<file path="config.mk">
export PLATFORM = asap7
export DESIGN_NAME = encoder_arbiter
export DESIGN_NICKNAME = d
export VERILOG_FILES = /design/src/rtl/encoder_arbiter.sv
export SDC_FILE = /design/constraint.sdc
export NUM_CORES = 1
export LEC_CHECK = 0
export BUFFER_PORTS_ARGS = -buffer_cell BUFx2_ASAP7_75t_R
export CORE_MARGIN = 1
export CORE_UTILIZATION = 53
export CORNER = TC
export DETAILED_ROUTE_END_ITERATION = 16
export GPL_TIMING_DRIVEN = 1
export PLACE_DENSITY = 0.81
export SYNTH_ARGS = -nofsm -noshare
export SYNTH_HDL_FRONTEND = slang
export SYNTH_SLANG_ARGS = --single-unit
</file>
<file path="constraint.sdc">
# times in ps, capacitances in fF
create_clock -name clk -period 630 [get_ports clk]
set_input_delay 63 -clock clk [delete_from_list [all_inputs] [get_ports clk]]
set_output_delay 63 -clock clk [all_outputs]
set_load 1 [all_outputs]
</file>
<file path="src/rtl/encoder_arbiter.sv">
// Round-robin 16-way arbiter with a bounded grant hold time.
// One idle cycle always separates consecutive grants.
module encoder_arbiter #(
    parameter int unsigned HOLD_MAX = 15
) (
    input  logic        clk,
    input  logic        rst_n,
    input  logic        enable,
    input  logic [15:0] req,
    input  logic        release_grant,
    output logic        grant_valid,
    output logic [3:0]  grant_idx,
    output logic [15:0] grant_onehot,
    output logic        timeout
);

    typedef enum logic {
        IDLE,
        GRANT
    } state_t;

    state_t      state;
    state_t      state_nxt;
    logic [3:0]  ptr;
    logic [3:0]  ptr_nxt;
    logic [3:0]  idx;
    logic [3:0]  idx_nxt;
    logic [3:0]  win;
    logic [7:0]  hcnt;
    logic [7:0]  hcnt_nxt;
    logic        tmo_nxt;
    logic        hold_hit;
    logic        exit_now;

    assign hold_hit = (hcnt == 8'(HOLD_MAX));
    assign exit_now = release_grant | ~req[idx] | ~enable | hold_hit;

    // Scan downward so the lowest offset from ptr is the last to win.
    always_comb begin
        win = 4'd0;
        for (int i = 15; i >= 0; i--) begin
            if (req[ptr + 4'(i)]) begin
                win = ptr + 4'(i);
            end
        end
    end

    always_comb begin
        state_nxt = state;
        ptr_nxt   = ptr;
        idx_nxt   = idx;
        hcnt_nxt  = hcnt;
        tmo_nxt   = 1'b0;
        unique case (state)
            IDLE: begin
                if (enable && (req != 16'h0000)) begin
                    state_nxt = GRANT;
                    idx_nxt   = win;
                    hcnt_nxt  = 8'd1;
                end
            end
            GRANT: begin
                if (exit_now) begin
                    state_nxt = IDLE;
                    idx_nxt   = 4'd0;
                    ptr_nxt   = idx + 4'd1;
                    hcnt_nxt  = 8'd0;
                    tmo_nxt   = hold_hit & ~release_grant
                              & req[idx] & enable;
                end else if (hcnt != 8'hFF) begin
                    hcnt_nxt = hcnt + 8'd1;
                end
            end
            default: begin
                state_nxt = IDLE;
            end
        endcase
    end

    always_ff @(posedge clk or negedge rst_n) begin
        if (!rst_n) begin
            state   <= IDLE;
            ptr     <= 4'd0;
            idx     <= 4'd0;
            hcnt    <= 8'd0;
            timeout <= 1'b0;
        end else begin
            state   <= state_nxt;
            ptr     <= ptr_nxt;
            idx     <= idx_nxt;
            hcnt    <= hcnt_nxt;
            timeout <= tmo_nxt;
        end
    end

    assign grant_valid  = (state == GRANT);
    assign grant_idx    = idx;
    assign grant_onehot = grant_valid ? (16'd1 << idx) : 16'h0000;

endmodule

</file>
## Word-level counts from Yosys, hierarchy flattened

Cells that the tools add are included.

| operators by class | value |
|---|---|
| equal/unequal tests | 5 |
| reductions and logical operators | 5 |
| bitwise gates (word level) | 10 |
| muxes and demuxes | 63 |
| shift operators | 1 |
| add/subtract/negate cells | 17 |
| magnitude comparators | 17 |

Operators by type and width:

| operator | number |
|---|---|
| 4-bit by 5-bit < comparator with 1-bit output (second input constant) | 17 |
| 4-bit 2-to-1 mux | 18 |
| 1-bit binary-select mux with 4-bit select | 17 |
| 4-bit adder (second input constant) | 8 |
| 8-bit 2-to-1 mux | 3 |
| 1-bit 2-to-1 mux | 21 |
| 4-bit by 3-bit adder with 4-bit output (second input constant) | 4 |
| 16-bit 2-to-1 mux | 1 |
| 8-bit case mux with 2 select lines | 1 |
| 16-bit nonzero test | 1 |
| 1-bit by 4-bit left shift with 16-bit output (first input constant) | 1 |
| 4-bit by 1-bit adder with 4-bit output (second input constant) | 2 |
| 4-bit by 2-bit adder with 4-bit output (second input constant) | 2 |
| 8-bit by 1-bit adder with 8-bit output (second input constant) | 1 |
| 8-bit by 4-bit == test with 1-bit output (second input constant) | 1 |
| 8-bit inequality test (second input constant) | 1 |
| 4-bit case mux with 2 select lines | 1 |
| 2-bit AND reduction | 3 |
| 1-bit inverter | 4 |
| 1-bit AND | 3 |
| 3-bit by 1-bit inequality test with 1-bit output (second input constant) | 1 |
| 1-bit bitwise OR | 3 |
| 2-bit by 1-bit inequality test with 1-bit output (second input constant) | 1 |
| 2-bit inequality test (second input constant) | 1 |
| 2 further kinds | 2 |

| word-level totals | value |
|---|---|
| input bits | 20 |
| flip-flop bits (word level) | 18 |
| logic and storage cells | 123 |
| output and inout bits | 22 |

## Logic depth before layout (Yosys ltp)

Gate-level depths: netlist of run 1.

| depth | value |
|---|---|
| word-level depth | 21 |
| depth in mapped cells | 13 |
| mapped depth without buffers | 11 |

## Worst setup path after synthesis of run 1

Ideal clock, no wire load.

| timing | value |
|---|---|
| path type | reg-to-reg |
| start point | register idx[1], in the netlist grant_idx[1] |
| end point | register hcnt[5] |
| path slack | 200.0 ps |
| cell stages (with the launch flop) | 14 |
| clock period less this slack | 430.0 ps |
| data arrival time | 411.3 ps |
| setup time | 18.7 ps |
| buffers on the path | 2 |
| data required time | 611.3 ps |
| path through | DFFASRHQNx1 > BUFx6f > AND2x2 > AO21x1 > AO221x1 > OA211x2 > OA211x2 > BUFx3 > OAI21x1 > AOI21x1 > INVx2 > AND2x2 > AND4x1 > AO21x2 |

| between the ends | value |
|---|---|
| cells in the longest elaborated chain, start to end | 8 |
| elaborated cells on any way between the ends | 10 |
| classes of those cells | eq/ne: 1; mux: 4; bitwise: 4; reduce/logical: 1 |

RTL lines:

| what | RTL line | text |
|---|---|---|
| from (decl) | 26 | `logic [3:0] idx;` |
| from (signal assigned) | 90 | `idx <= idx_nxt;` |
| 1-bit binary-select mux with 4-bit select * | 36 | `assign exit_now = release_grant \| ~req[idx] \| ~enable \| hold_hit;` |
| 1-bit 2-to-1 mux (implied by the code) * | 36 |  |
| 1-bit inverter * | 36 |  |
| 1-bit bitwise OR * (3 in a row) | 36 |  |
| 8-bit 2-to-1 mux / 3-bit by 1-bit inequality test with 1-bit output (equally long branches) | n/a |  |
| 8-bit case mux with 2 select lines / 2-bit AND reduction (equally long branches) | n/a |  |
| to (signal assigned) | 91 | `hcnt <= hcnt_nxt;` |
| to (decl) | 29 | `logic [7:0] hcnt;` |

Mark *: on every way between the ends. The rest lies on a longest branch, timed or not. The select of a mux whose other input is x is not followed.
A chain may end at the register's enable or synchronous reset.

## Worst setup path after layout of run 1

| timing | value |
|---|---|
| start point | register ptr[1] |
| end point | register idx[3], in the netlist grant_idx[3] |

| between the ends | value |
|---|---|
| cells in the longest elaborated chain, start to end | 21 |
| elaborated cells on any way between the ends | 65 |
| classes of those cells | add/sub: 15; mux: 50 |

RTL lines:

| what | RTL line | text |
|---|---|---|
| from (decl) | 24 | `logic [3:0] ptr;` |
| from (signal assigned) | 89 | `ptr <= ptr_nxt;` |
| 4-bit adder | 42, 43 |  |
| 1-bit binary-select mux with 4-bit select | 42 | `if (req[ptr + 4'(i)]) begin` |
| 1-bit 2-to-1 mux (implied by the code) | 42 |  |
| 4-bit 2-to-1 mux (15 in a row) | 42 |  |
| 4-bit 2-to-1 mux * | 42 |  |
| 4-bit 2-to-1 mux * | 56 | `if (enable && (req != 16'h0000)) begin` |
| 4-bit case mux with 2 select lines * | 54 | `unique case (state)` |

Marked as above.

==> results of run 1 <==
[cell usage in the layout (no fill, tap or decap), types with 3 or more instances in the layout]
master / netlist / final
OAI21x1_ASAP7_75t_R: 15 / 15
OA211x2_ASAP7_75t_R: 36 / 36
AND3x1_ASAP7_75t_R: 19 / 19
TIEHIx1_ASAP7_75t_R: 1 / 18
AO221x1_ASAP7_75t_R: 10 / 10
AO21x2_ASAP7_75t_R: 3 / 3
AO22x1_ASAP7_75t_R: 4 / 4
XNOR2x2_ASAP7_75t_R: 17 / 17
OAI22x1_ASAP7_75t_R: 10 / 10
DFFASRHQNx1_ASAP7_75t_R: 18 / 18
AO21x1_ASAP7_75t_R: 51 / 51
BUFx2_ASAP7_75t_R: 12 / 44
AOI21x1_ASAP7_75t_R: 13 / 13
OR4x1_ASAP7_75t_R: 5 / 5
AND4x1_ASAP7_75t_R: 8 / 8
INVx1_ASAP7_75t_R: 37 / 37
AND2x2_ASAP7_75t_R: 28 / 28
OA21x2_ASAP7_75t_R: 27 / 27
OR3x1_ASAP7_75t_R: 40 / 40
AO32x1_ASAP7_75t_R: 3 / 3
INVx2_ASAP7_75t_R: 3 / 3
OR2x2_ASAP7_75t_R: 15 / 15
AOI211x1_ASAP7_75t_R: 5 / 5
NAND2x1_ASAP7_75t_R: 35 / 35
NOR2x1_ASAP7_75t_R: 16 / 16
[metal layers]
layer	up-vias	global-route usage, %
M4	31	2.26
M1	1726	-
M2	2443	23.7
M5	0	1.55
M6	0	0
M7	-	0
M3	406	22.7
[critical path, stage by stage, from the launching register on]
cell and delay, ps:
DFFASRHQNx1_ASAP7_75t_R 123, BUFx10_ASAP7_75t_R 62, NAND2x1_ASAP7_75t_R 16, OA211x2_ASAP7_75t_R 40
OR4x1_ASAP7_75t_R 48, NAND3x2_ASAP7_75t_R 31, NOR2x1_ASAP7_75t_R 19, OA211x2_ASAP7_75t_R 33
OA211x2_ASAP7_75t_R 32, OA21x2_ASAP7_75t_R 24, AO21x1_ASAP7_75t_R 20, AO221x1_ASAP7_75t_R 30
AO21x2_ASAP7_75t_R 24
[path summary, 6_finish.rpt]
| path | start | endpoint | cells past startpoint |
|---|---|---|---|
| hold reg to reg | hcnt[7] | hcnt[7] | 1 |
| hold / removal | rst_n | hcnt[2] | 1 |
| min in group clk | hcnt[7] | hcnt[7] | 1 |
| max in group asynchronous | rst_n | timeout | 1 |
| setup reg to reg | ptr[1] | grant_idx[3] | 12 |
| setup / recovery | ptr[1] | grant_idx[3] | 12 |
[flip-flops by register name (all words and copies together) (netlist names)]
name and flops:
grant_idx 4, hcnt 8, timeout 1, ptr 4, grant_valid 1
[stage by stage]
stage          instance area (um2)  cells
2_1_floorplan                 50.5    470
3_3_place_gp                  53.7    562
3_5_place_dp                  53.7    562
4_1_cts                       54.1    566
5_1_grt                       54.1    566
6_report                      54.1    566
[cell families (layout without fill, tap and decap cells)]
| group | Yosys count | in the layout |
|---|---|---|
| flops | 18 | 18 |
| buf+inv | 62 | 88 |
| xor+xnor | 18 | 18 |
| other cells | 1 | 18 |
| compound gates | 180 | 180 |
| simple gates | 174 | 174 |
[area by class of cell]
cell class / instances / area [um2]
tap: 70 / 2.04
clock buffer: 4 / 0.394
inverter: 40 / 1.79
sequential: 18 / 6.82
tie: 18 / 0.787
fill: 503 / 36.7
timing repair buffer: 44 / 3.37
multi-input combinational: 372 / 38.9
==> impl_metrics.prom, run 1 <==
# TYPE chip_impl_metric gauge
chip_impl_metric{name="min_period",unit="ps"} 513
chip_impl_metric{name="grt_start_max_net_pins",unit=""} 50
chip_impl_info{name="worst_hold_path_type",value="in -> async"} 1
chip_impl_metric{name="ys.warnings.count",unit=""} 1
chip_impl_metric{name="die_boundary_height",unit="um"} 11.7
chip_impl_metric{name="cts.path.max_buffers",unit=""} 2
chip_impl_metric{name="grt_pass1_wl",unit="um"} 1900
chip_impl_metric{name="clk-insertion-delay-late",unit="ps"} 46
chip_impl_metric{name="post_route_cells_drive_above_1_share",unit="%"} 37.1
chip_impl_metric{name="cts-htree-levels",unit=""} 1
chip_impl_metric{name="worst_slew_pin_slew",unit="ps"} 144
chip_impl_metric{name="num_rows",unit=""} 35
chip_impl_metric{name="postCtsResizedCells",unit=""} 0
chip_impl_info{name="synth_comb_area_leader",value="compound AO/OA/AOI/OAI gates"} 1
chip_impl_metric{name="worst_slew_margin_rel",unit="%"} 55.1
chip_impl_metric{name="grt_remaining_overflow",unit=""} 0
chip_impl_metric{name="postCtsSetupBuffers",unit=""} 0
chip_impl_metric{name="tritonroute_pass_1_iters",unit=""} 6
chip_impl_info{name="start_kind",value="flip-flop"} 1
chip_impl_metric{name="finalCoreUtilization",unit="%"} 59.6
chip_impl_metric{name="slew_viol_final",unit=""} 0
chip_impl_metric{name="totalWireLength",unit="um"} 1210
chip_impl_metric{name="worst_ep_arrival_time",unit="ps"} 560
chip_impl_metric{name="syn-mean-instance-area",unit="um2"} 0.110
chip_impl_metric{name="timing.reg2reg.setup_slack",unit="ps"} 117
chip_impl_metric{name="setup_total_negative_slack",unit="ps"} 0
chip_impl_metric{name="core",unit="um2"} 90.8
chip_impl_metric{name="setup_viol",unit=""} 0
chip_impl_metric{name="async_flop_share",unit="%"} 100
chip_impl_metric{name="detailed_place_hpwl",unit="um"} 987
chip_impl_metric{name="simple_gate_share_of_the_synthesized_area",unit="%"} 32.0
chip_impl_info{name="outcome",value="complete, no violations"} 1
chip_impl_info{name="highest-signal-layer",value="M5"} 1
chip_impl_metric{name="maxCapViolCount",unit=""} 0
chip_impl_metric{name="routed-wl-m3",unit="um"} 624
chip_impl_info{name="yosysMostFrequentCell",value="AO21x1_ASAP7_75t_R"} 1
chip_impl_metric{name="avgRoutedWirePerCell",unit="um"} 2.14
chip_impl_metric{name="clock_sink_count",unit=""} 18
chip_impl_metric{name="fin_worst_hold_slack",unit="ps"} 20.0
chip_impl_metric{name="clk_pin_slew",unit="ps"} 32
chip_impl_metric{name="synth_sequential_area_ratio",unit="%"} 13.7
chip_impl_metric{name="design.die.area",unit="um2"} 137
chip_impl_metric{name="antenna_cells",unit=""} 0
chip_impl_info{name="synth_flop_cell",value="DFFASRHQNx1_ASAP7_75t_R"} 1
chip_impl_info{name="setup.worst_path.class",value="reg -> reg"} 1
chip_impl_info{name="synth.cells.most_frequent",value="51 x AO21x1_ASAP7_75t_R, 40 x OR3x1_ASAP7_75t_R, 37 x INVx1_ASAP7_75t_R"} 1
chip_impl_metric{name="detailroute.via_count",unit=""} 4606
chip_impl_metric{name="viasPerCell",unit=""} 8.14
chip_impl_metric{name="remaining_drc_errors",unit=""} 0
chip_impl_metric{name="grt_util_overall",unit="%"} 10.4
chip_impl_metric{name="m2_length",unit="um"} 404
chip_impl_metric{name="ant_nets",unit=""} 0
chip_impl_metric{name="placement.io_buffers",unit=""} 41
chip_impl_metric{name="vias_in_the_first_global_route",unit=""} 4049
chip_impl_metric{name="cp_max_fo",unit=""} 49
chip_impl_metric{name="hold_viol",unit=""} 0
chip_impl_metric{name="synth_compound_area_share",unit="%"} 40.4
chip_impl_metric{name="worst-endpoint-required",unit="ps"} 677
chip_impl_metric{name="place_ws",unit="ps"} 127
chip_impl_metric{name="die_w",unit="um"} 11.7
chip_impl_metric{name="max_freq",unit="GHz"} 1.95
chip_impl_metric{name="cts-buffers-inserted",unit=""} 3
chip_impl_info{name="yosys.area.top_type",value="DFFASRHQNx1_ASAP7_75t_R"} 1
chip_impl_metric{name="worst_clock_skew",unit="ps"} 3.90
chip_impl_metric{name="synth_largest_type_area_fraction",unit="%"} 13.7
chip_impl_metric{name="final_critical_path_setup_slack",unit="ps"} 117
chip_impl_metric{name="floorplan.initialDensity",unit="%"} 54.8
chip_impl_metric{name="io_pins",unit=""} 42
chip_impl_metric{name="synthAdderAreaFrac",unit="%"} 0
chip_impl_metric{name="post_synthesis_register_bit_count",unit=""} 18
chip_impl_metric{name="m4WireLength",unit="um"} 154
chip_impl_metric{name="synthToLayoutAreaGrowth",unit="%"} 8.76
chip_impl_metric{name="netlist_instances",unit=""} 453
chip_impl_info{name="synth.area.top_cells",value="DFFASRHQNx1_ASAP7_75t_R 14%, AO21x1_ASAP7_75t_R 9.0%, OA211x2_ASAP7_75t_R 8.4%, OR3x1_ASAP7_75t_R 7.0%, NAND2x1_ASAP7_75t_R 6.2%"} 1
chip_impl_metric{name="yosysUniqueCellTypes",unit=""} 39
chip_impl_metric{name="cts_hold_buf",unit=""} 0
chip_impl_info{name="rsz0062_at_grt",value="no"} 1
chip_impl_info{name="setup.worst_path.end_class",value="flip-flop"} 1
chip_impl_metric{name="gp_congestion",unit=""} 0.603
chip_impl_metric{name="synth-xor-area-share",unit="%"} 5.80
chip_impl_metric{name="drt_iter0_drc",unit=""} 159
chip_impl_info{name="clk_root_buffer_cell",value="BUFx2_ASAP7_75t_R"} 1
chip_impl_info{name="clock_tree_from_tritoncts",value="built"} 1
chip_impl_metric{name="design.final.nets",unit=""} 517
chip_impl_metric{name="timing.final.crit_share",unit="%"} 81.4
chip_impl_metric{name="post_synthesis_instance_area",unit="um2"} 49.7
Power of run 1 is left out: the tool's default activity adds up to more than one toggle a clock period on the data nets, which glitch-free logic cannot reach.
==> inputs of run 2 (changes only) <==
- PLACE_DENSITY: 0.81 -> 0.84
- clock period: 630 -> 440 ps (I/O delays scaled with it)
==> run 2 against run 1 <==
  * The flow now finishes with violations (negative setup slack)
  * First-iteration DRC count shrank 5.0%
  * Register-to-register slack lost 120 ps
  * Clock skew grew 0.80 ps
  * Wire length grew 14%
  * Utilization grew 5.4 points
  * Sequential share of layout area shrank 1.0 points
  * Setup slack lost 120 ps
  * Count of clock-buffer cells in the layout is the same
  * Die area is the same
  * Non-clock buffer count grew 41
  * Worst hold slack lost 6.3 ps
  * Final area grew 9.1%
  * Critical path type unchanged
  * Largest cell class unchanged
==> impl_metrics.prom, run 2 (synthesis results as in run 1) <==
# TYPE chip_impl_metric gauge
chip_impl_metric{name="placed_cells",unit=""} 584
chip_impl_metric{name="tritonroute_pass_1_iters",unit=""} 4
chip_impl_metric{name="routed-wl-m3",unit="um"} 719
chip_impl_metric{name="grt_pass1_wl",unit="um"} 2040
chip_impl_metric{name="m2_length",unit="um"} 403
chip_impl_metric{name="worst_ep_arrival_time",unit="ps"} 476
chip_impl_metric{name="totalWireLength",unit="um"} 1370
chip_impl_metric{name="multiInputGateArea",unit="um2"} 39.3
chip_impl_metric{name="post_route_cells_drive_above_1_share",unit="%"} 43.4
chip_impl_metric{name="timing.final.crit_share",unit="%"} 101
chip_impl_metric{name="grt_start_max_net_pins",unit=""} 24
chip_impl_metric{name="slew_viol_final",unit=""} 0
chip_impl_metric{name="grt_util_overall",unit="%"} 11.3
chip_impl_metric{name="critPathMaxStageDelay",unit="ps"} 72
chip_impl_metric{name="cp_max_fo",unit=""} 8
chip_impl_metric{name="drt_iter0_drc",unit=""} 151
chip_impl_metric{name="m4WireLength",unit="um"} 205
chip_impl_metric{name="num_rows",unit=""} 35
chip_impl_metric{name="final_critical_path_setup_slack",unit="ps"} -3.41
chip_impl_metric{name="detailed_place_hpwl",unit="um"} 1060
chip_impl_metric{name="worst_slew_margin_rel",unit="%"} 69.4
chip_impl_metric{name="min_period",unit="ps"} 443
chip_impl_info{name="worst_hold_path_type",value="in -> async"} 1
chip_impl_metric{name="gp_congestion",unit=""} 0.610
chip_impl_metric{name="final-seq-area",unit="um2"} 6.82
chip_impl_info{name="outcome",value="complete, but fails checks"} 1
chip_impl_metric{name="max_freq",unit="GHz"} 2.26
chip_impl_info{name="crit_path_cell_trace",value="BUFx10 > BUFx6f > BUFx6f > NAND2x1 > OA211x2 > OR3x1 > AO21x1 > BUFx3 > NOR2x1 > OA211x2 > OA211x2 > OA21x2 > AO21x1 > AO221x1 > AO21x2"} 1
chip_impl_metric{name="die_w",unit="um"} 11.7
chip_impl_metric{name="fill_cells",unit=""} 460
chip_impl_metric{name="synthToLayoutAreaGrowth",unit="%"} 18.6
chip_impl_info{name="critPathMostFrequentCell",value="OA211x2_ASAP7_75t_R"} 1
chip_impl_metric{name="design.final.nets",unit=""} 558
chip_impl_metric{name="hold_viol",unit=""} 0
chip_impl_metric{name="die_boundary_height",unit="um"} 11.7
chip_impl_info{name="clk_root_buffer_cell",value="BUFx2_ASAP7_75t_R"} 1
chip_impl_metric{name="placement.io_buffers",unit=""} 41
chip_impl_metric{name="worst_clock_skew",unit="ps"} 4.70
chip_impl_metric{name="avgRoutedWirePerCell",unit="um"} 2.26
chip_impl_info{name="max_flop_register",value="hcnt"} 1
chip_impl_metric{name="grt_remaining_overflow",unit=""} 0
chip_impl_metric{name="cts.path.max_buffers",unit=""} 2
chip_impl_metric{name="clk-insertion-delay-late",unit="ps"} 49
chip_impl_info{name="layout.cells.most_common",value="AO21x1_ASAP7_75t_R"} 1
chip_impl_info{name="rsz0062_at_grt",value="yes"} 1
chip_impl_metric{name="antenna_cells",unit=""} 0
chip_impl_metric{name="floorplan.initialDensity",unit="%"} 54.8
chip_impl_metric{name="worst-endpoint-required",unit="ps"} 473
chip_impl_metric{name="cts-htree-levels",unit=""} 1
chip_impl_metric{name="design.die.area",unit="um2"} 137
chip_impl_metric{name="cts-buffers-inserted",unit=""} 3
chip_impl_info{name="violations",value="negative setup slack"} 1
chip_impl_metric{name="maxCapViolCount",unit=""} 0
chip_impl_metric{name="worst_slew_pin_slew",unit="ps"} 97.9
chip_impl_metric{name="io_pins",unit=""} 42
chip_impl_metric{name="clock_sink_count",unit=""} 18
chip_impl_metric{name="core",unit="um2"} 90.8
chip_impl_metric{name="detailroute.via_count",unit=""} 4980
chip_impl_info{name="setup.worst_path.class",value="reg -> reg"} 1
chip_impl_info{name="critical-path-slowest-cell",value="DFFASRHQNx1_ASAP7_75t_R"} 1
chip_impl_metric{name="clk_pin_slew",unit="ps"} 35
chip_impl_metric{name="vias_in_the_first_global_route",unit=""} 4281
chip_impl_info{name="start_kind",value="flip-flop"} 1
chip_impl_metric{name="remaining_drc_errors",unit=""} 0
chip_impl_metric{name="largest_register_ff_count",unit=""} 8
chip_impl_info{name="setup.worst_path.end_class",value="flip-flop"} 1
chip_impl_metric{name="ant_nets",unit=""} 0
chip_impl_info{name="layout_common_cells",value="49 x AO21x1_ASAP7_75t_R, 45 x BUFx2_ASAP7_75t_R, 40 x OR3x1_ASAP7_75t_R"} 1
chip_impl_metric{name="setup_viol",unit=""} 4
chip_impl_metric{name="viasPerCell",unit=""} 8.20
chip_impl_metric{name="layoutNonFillerInstCount",unit=""} 607
chip_impl_info{name="clock_tree_from_tritoncts",value="built"} 1
## run 2: cell count changes in the layout (fill, tap and decap cells not counted)
cell and change:
INVx1_ASAP7_75t_R -1, AND2x2_ASAP7_75t_R -1, BUFx6f_ASAP7_75t_R +10, BUFx4_ASAP7_75t_R +1, AO21x2_ASAP7_75t_R +2, BUFx2_ASAP7_75t_R +1, NAND2x1_ASAP7_75t_R -5, BUFx3_ASAP7_75t_R +27
INVx2_ASAP7_75t_R +1, AND2x4_ASAP7_75t_R +1, NAND2x2_ASAP7_75t_R +5, BUFx12f_ASAP7_75t_R +2, AO21x1_ASAP7_75t_R -2
## run 2: final timing paths
check	start	to	slack (ps)	depth (start not counted)
setup / recovery	ptr[1]	grant_idx[3]	-3	15
hold / removal	rst_n	hcnt[6]	14	2
hold reg to reg	hcnt[7]	hcnt[7]	60	1
setup reg to reg	ptr[1]	grant_idx[3]	-3	15
max in group asynchronous	rst_n	grant_idx[3]	402	2
min in group clk	enable	grant_valid	48	4
## run 2: worst max-delay path, delay by kind of cell, from the launching register on
kind | cells | cell delay, ps
simple gates | 3 | 59
compound gates | 8 | 204
buf+inv | 4 | 90
flops | 1 | 72
## run 2: area by class of cell
| cell class | instances | area share [%] |
|---|---|---|
| Multi-Input combinational cell | 372 | 66.6 |
| Tie cell | 18 | 1.33 |
| Tap cell | 70 | 3.46 |
| Clock buffer | 4 | 0.667 |
| Inverter | 40 | 3.06 |
| Timing Repair Buffer | 85 | 13.4 |
| Sequential cell | 18 | 11.6 |
## run 2: timing repair
action,in CTS,in global routing
endpoints found under the setup margin,4,6
gates resized for setup,2,13
cloned,0,1
pin swaps,0,9
setup buffers,3,14
hold buffers,0,1
hold endpoints to repair,0,9
## run 2: routing by layer
metal | vias to the layer above | GRT usage, % | share of wire, %
M2 | 2606 | 25.2 | 29
M6 | 0 | 0 | 0.15
M1 | 1808 | - | -
M7 | - | 0 | 0
M3 | 510 | 24.5 | 52
M4 | 54 | 2.18 | 15
M5 | 2 | 2.59 | 3.2
## run 2: metrics by stage
| stage | setup WS (ps) | hold WS (ps) | utilization [%] | TNS [ps] | cell area [um2] |
|---|---|---|---|---|---|
| 2_1_floorplan | 10.0 | 22.8 | - | 0 | 50.5 |
| 3_3_place_gp | -2.10 | 57.1 | 61.5 | -2.10 | 55.9 |
| 3_5_place_dp | -8.15 | 57.1 | 61.5 | -26.8 | 55.9 |
| 4_1_cts | 3.47 | 0.128 | 62.3 | 0 | 56.6 |
| 5_1_grt | -6.98 | 14.4 | 65.0 | -26.1 | 59.0 |
| 6_report | -3.41 | 13.7 | 65.0 | -6.33 | 59.0 |
Power of run 2 is left out for the same reason.
==> inputs of run 3 (changes only) <==
- CORE_UTILIZATION: 53 -> 25
- PLACE_DENSITY: 0.84 -> 0.5
- REMOVE_ABC_BUFFERS: unset -> 1
==> run 3 against run 2 <==
  * Maximum frequency grew 1.0%
  * Sequential share of layout area shrank 0.19 points
  * Critical endpoint unchanged
  * Critical path depth shrank 1
  * Count of clock-buffer cells in the layout is the same
  * The flow now finishes without violations
  * Die area grew 90%
  * Wire length grew 4.4%
  * Final area grew 1.7%
  * Critical path type unchanged
==> impl_metrics.prom, run 3 (synthesis results as in run 1) <==
# TYPE chip_impl_metric gauge
chip_impl_metric{name="detailed_place_hpwl",unit="um"} 1180
chip_impl_metric{name="synthToLayoutAreaGrowth",unit="%"} 20.6
chip_impl_metric{name="stdcell_area",unit="um2"} 60.0
chip_impl_info{name="critical-path-top-delay-family",value="compound AO/OA/AOI/OAI gates"} 1
chip_impl_metric{name="design.die.area",unit="um2"} 259
chip_impl_metric{name="gp_congestion",unit=""} 0.618
chip_impl_metric{name="maxCapViolCount",unit=""} 0
chip_impl_info{name="crit_path_cell_trace",value="BUFx6f > BUFx4f > NAND2x1 > OA211x2 > OR3x1 > AO21x1 > BUFx3 > NOR2x1 > OA211x2 > OA211x2 > OA21x2 > AO21x1 > AO221x1 > AO21x2"} 1
chip_impl_metric{name="io_pins",unit=""} 42
chip_impl_metric{name="grt_util_overall",unit="%"} 6.21
chip_impl_metric{name="global_route.usage.m3",unit="%"} 12.9
chip_impl_metric{name="clk-insertion-delay-late",unit="ps"} 52
chip_impl_metric{name="min_period",unit="ps"} 439
chip_impl_metric{name="cts.path.max_buffers",unit=""} 2
chip_impl_info{name="critical-path-slowest-cell",value="DFFASRHQNx1_ASAP7_75t_R"} 1
chip_impl_info{name="setup.worst_path.class",value="reg -> reg"} 1
chip_impl_metric{name="drt_iter0_drc",unit=""} 113
chip_impl_metric{name="clock_sink_count",unit=""} 18
chip_impl_metric{name="num_rows",unit=""} 51
chip_impl_metric{name="hold_viol",unit=""} 0
chip_impl_metric{name="cp_max_fo",unit=""} 6
chip_impl_metric{name="worst_ep_arrival_time",unit="ps"} 475
chip_impl_info{name="clock_tree_from_tritoncts",value="built"} 1
chip_impl_metric{name="grt_remaining_overflow",unit=""} 0
chip_impl_metric{name="grt_pass1_wl",unit="um"} 2130
chip_impl_metric{name="max_freq",unit="GHz"} 2.28
chip_impl_metric{name="design.final.nets",unit=""} 563
chip_impl_metric{name="placement.cell_area",unit="um2"} 57.1
chip_impl_metric{name="tritonroute_pass_1_iters",unit=""} 4
chip_impl_info{name="rsz0062_at_grt",value="yes"} 1
chip_impl_metric{name="remaining_drc_errors",unit=""} 0
chip_impl_info{name="max_flop_register",value="hcnt"} 1
chip_impl_info{name="setup.worst_path.end_class",value="flip-flop"} 1
chip_impl_metric{name="setup_viol",unit=""} 0
chip_impl_info{name="critPathMostFrequentCell",value="OA211x2_ASAP7_75t_R"} 1
chip_impl_metric{name="worst_slew_margin_rel",unit="%"} 70.5
chip_impl_metric{name="groute.layer.m2.usage",unit="%"} 15.1
chip_impl_metric{name="core",unit="um2"} 193
chip_impl_metric{name="slew_viol_final",unit=""} 0
chip_impl_metric{name="cts-htree-levels",unit=""} 1
chip_impl_metric{name="largest_register_ff_count",unit=""} 8
chip_impl_metric{name="worst_slew_pin_slew",unit="ps"} 94.3
chip_impl_metric{name="die_boundary_height",unit="um"} 16.1
chip_impl_metric{name="worstPathBufferInverterCount",unit=""} 3
chip_impl_metric{name="critPathMaxStageDelay",unit="ps"} 76
chip_impl_metric{name="worst_clock_skew",unit="ps"} 3.41
chip_impl_metric{name="detailroute.via_count",unit=""} 4792
chip_impl_info{name="start_kind",value="flip-flop"} 1
chip_impl_info{name="worst_hold_path_type",value="in -> async"} 1
chip_impl_metric{name="worst-endpoint-required",unit="ps"} 476
chip_impl_info{name="globalRoute.busiestLayer",value="M2"} 1
chip_impl_metric{name="floorplan.initialDensity",unit="%"} 25.7
chip_impl_metric{name="totalWireLength",unit="um"} 1430
chip_impl_metric{name="viasPerCell",unit=""} 7.44
chip_impl_metric{name="vias_in_the_first_global_route",unit=""} 4080
chip_impl_metric{name="grt_start_max_net_pins",unit=""} 27
chip_impl_info{name="layout_common_cells",value="51 x AO21x1_ASAP7_75t_R, 42 x BUFx2_ASAP7_75t_R, 40 x OR3x1_ASAP7_75t_R"} 1
chip_impl_metric{name="clk_pin_slew",unit="ps"} 22
chip_impl_info{name="clk_root_buffer_cell",value="BUFx4_ASAP7_75t_R"} 1
chip_impl_info{name="outcome",value="complete, no violations"} 1
chip_impl_metric{name="groute.layer.m4.usage",unit="%"} 1.27
chip_impl_metric{name="placement.io_buffers",unit=""} 41
chip_impl_metric{name="ant_nets",unit=""} 0
chip_impl_metric{name="die_w",unit="um"} 16.1
chip_impl_metric{name="cts-buffers-inserted",unit=""} 3
chip_impl_metric{name="post_route_cells_drive_above_1_share",unit="%"} 43.2
chip_impl_metric{name="antenna_cells",unit=""} 0
chip_impl_info{name="layout.cells.most_common",value="AO21x1_ASAP7_75t_R"} 1
chip_impl_metric{name="avgRoutedWirePerCell",unit="um"} 2.23
chip_impl_metric{name="timing.final.crit_share",unit="%"} 99.8
[run 3: changes by cell type in the layout (fill, tap and decap cells not counted), moves of 3 or more]
cell	delta
BUFx6f_ASAP7_75t_R	-4
BUFx4f_ASAP7_75t_R	+3
BUFx3_ASAP7_75t_R	+9
BUFx2_ASAP7_75t_R	-3
[run 3: final cells by class]
class | count | area [um2]
Fill cell | 949 | 133
Multi-Input combinational cell | 372 | 39.3
Timing Repair Buffer | 90 | 7.87
Sequential cell | 18 | 6.82
Tap cell | 102 | 2.97
Inverter | 40 | 1.79
Tie cell | 18 | 0.787
Clock buffer | 4 | 0.481
[run 3: worst paths after layout]
check	startpoint	endpoint	slack [ps]	cells past startpoint
max	ptr[1]	grant_idx[3]	1	14
min reg2reg	hcnt[7]	hcnt[7]	61	1
max reg2reg	ptr[1]	grant_idx[3]	1	14
min	rst_n	hcnt[4]	13	2
max in group asynchronous	rst_n	ptr[3]	404	2
min in group clk	enable	grant_valid	51	4
[run 3: per-stage QoR]
step	utilization, %	setup TNS [ps]	hold WS [ps]	setup WS [ps]	std cells
2_1_floorplan	-	-601	22.8	-162	448
3_3_place_gp	29.5	0	57.8	8.26	621
3_5_place_dp	29.5	0	58.1	7.20	621
4_1_cts	29.8	0	13.8	6.94	626
5_1_grt	31.0	-10.1	13.6	-4.16	644
6_report	31.0	0	13.1	0.993	644
[run 3: worst reg2reg max path, stage delays in order, from the launching register on]
cell                     delay (ps)
DFFASRHQNx1_ASAP7_75t_R          76
BUFx6f_ASAP7_75t_R               31
BUFx4f_ASAP7_75t_R               27
NAND2x1_ASAP7_75t_R              12
OA211x2_ASAP7_75t_R              40
OR3x1_ASAP7_75t_R                38
AO21x1_ASAP7_75t_R               28
BUFx3_ASAP7_75t_R                19
NOR2x1_ASAP7_75t_R               10
OA211x2_ASAP7_75t_R              25
OA211x2_ASAP7_75t_R              25
OA21x2_ASAP7_75t_R               21
AO21x1_ASAP7_75t_R               18
AO221x1_ASAP7_75t_R              33
AO21x2_ASAP7_75t_R               24
[run 3: metal layers]
metal  up-vias  wire length [um]
M7           -                 0
M5           0                24
M6           0                 0
M3         317               702
M1        1818                 -
M2        2623               577
M4          34               130
[run 3: what timing repair did]
item	CTS	global route
hold buffers	1	0
setup endpoints to repair	0	4
gates resized for setup	0	16
setup buffers	0	14
endpoints found under the hold margin	10	0
Power of run 3 is left out for the same reason.
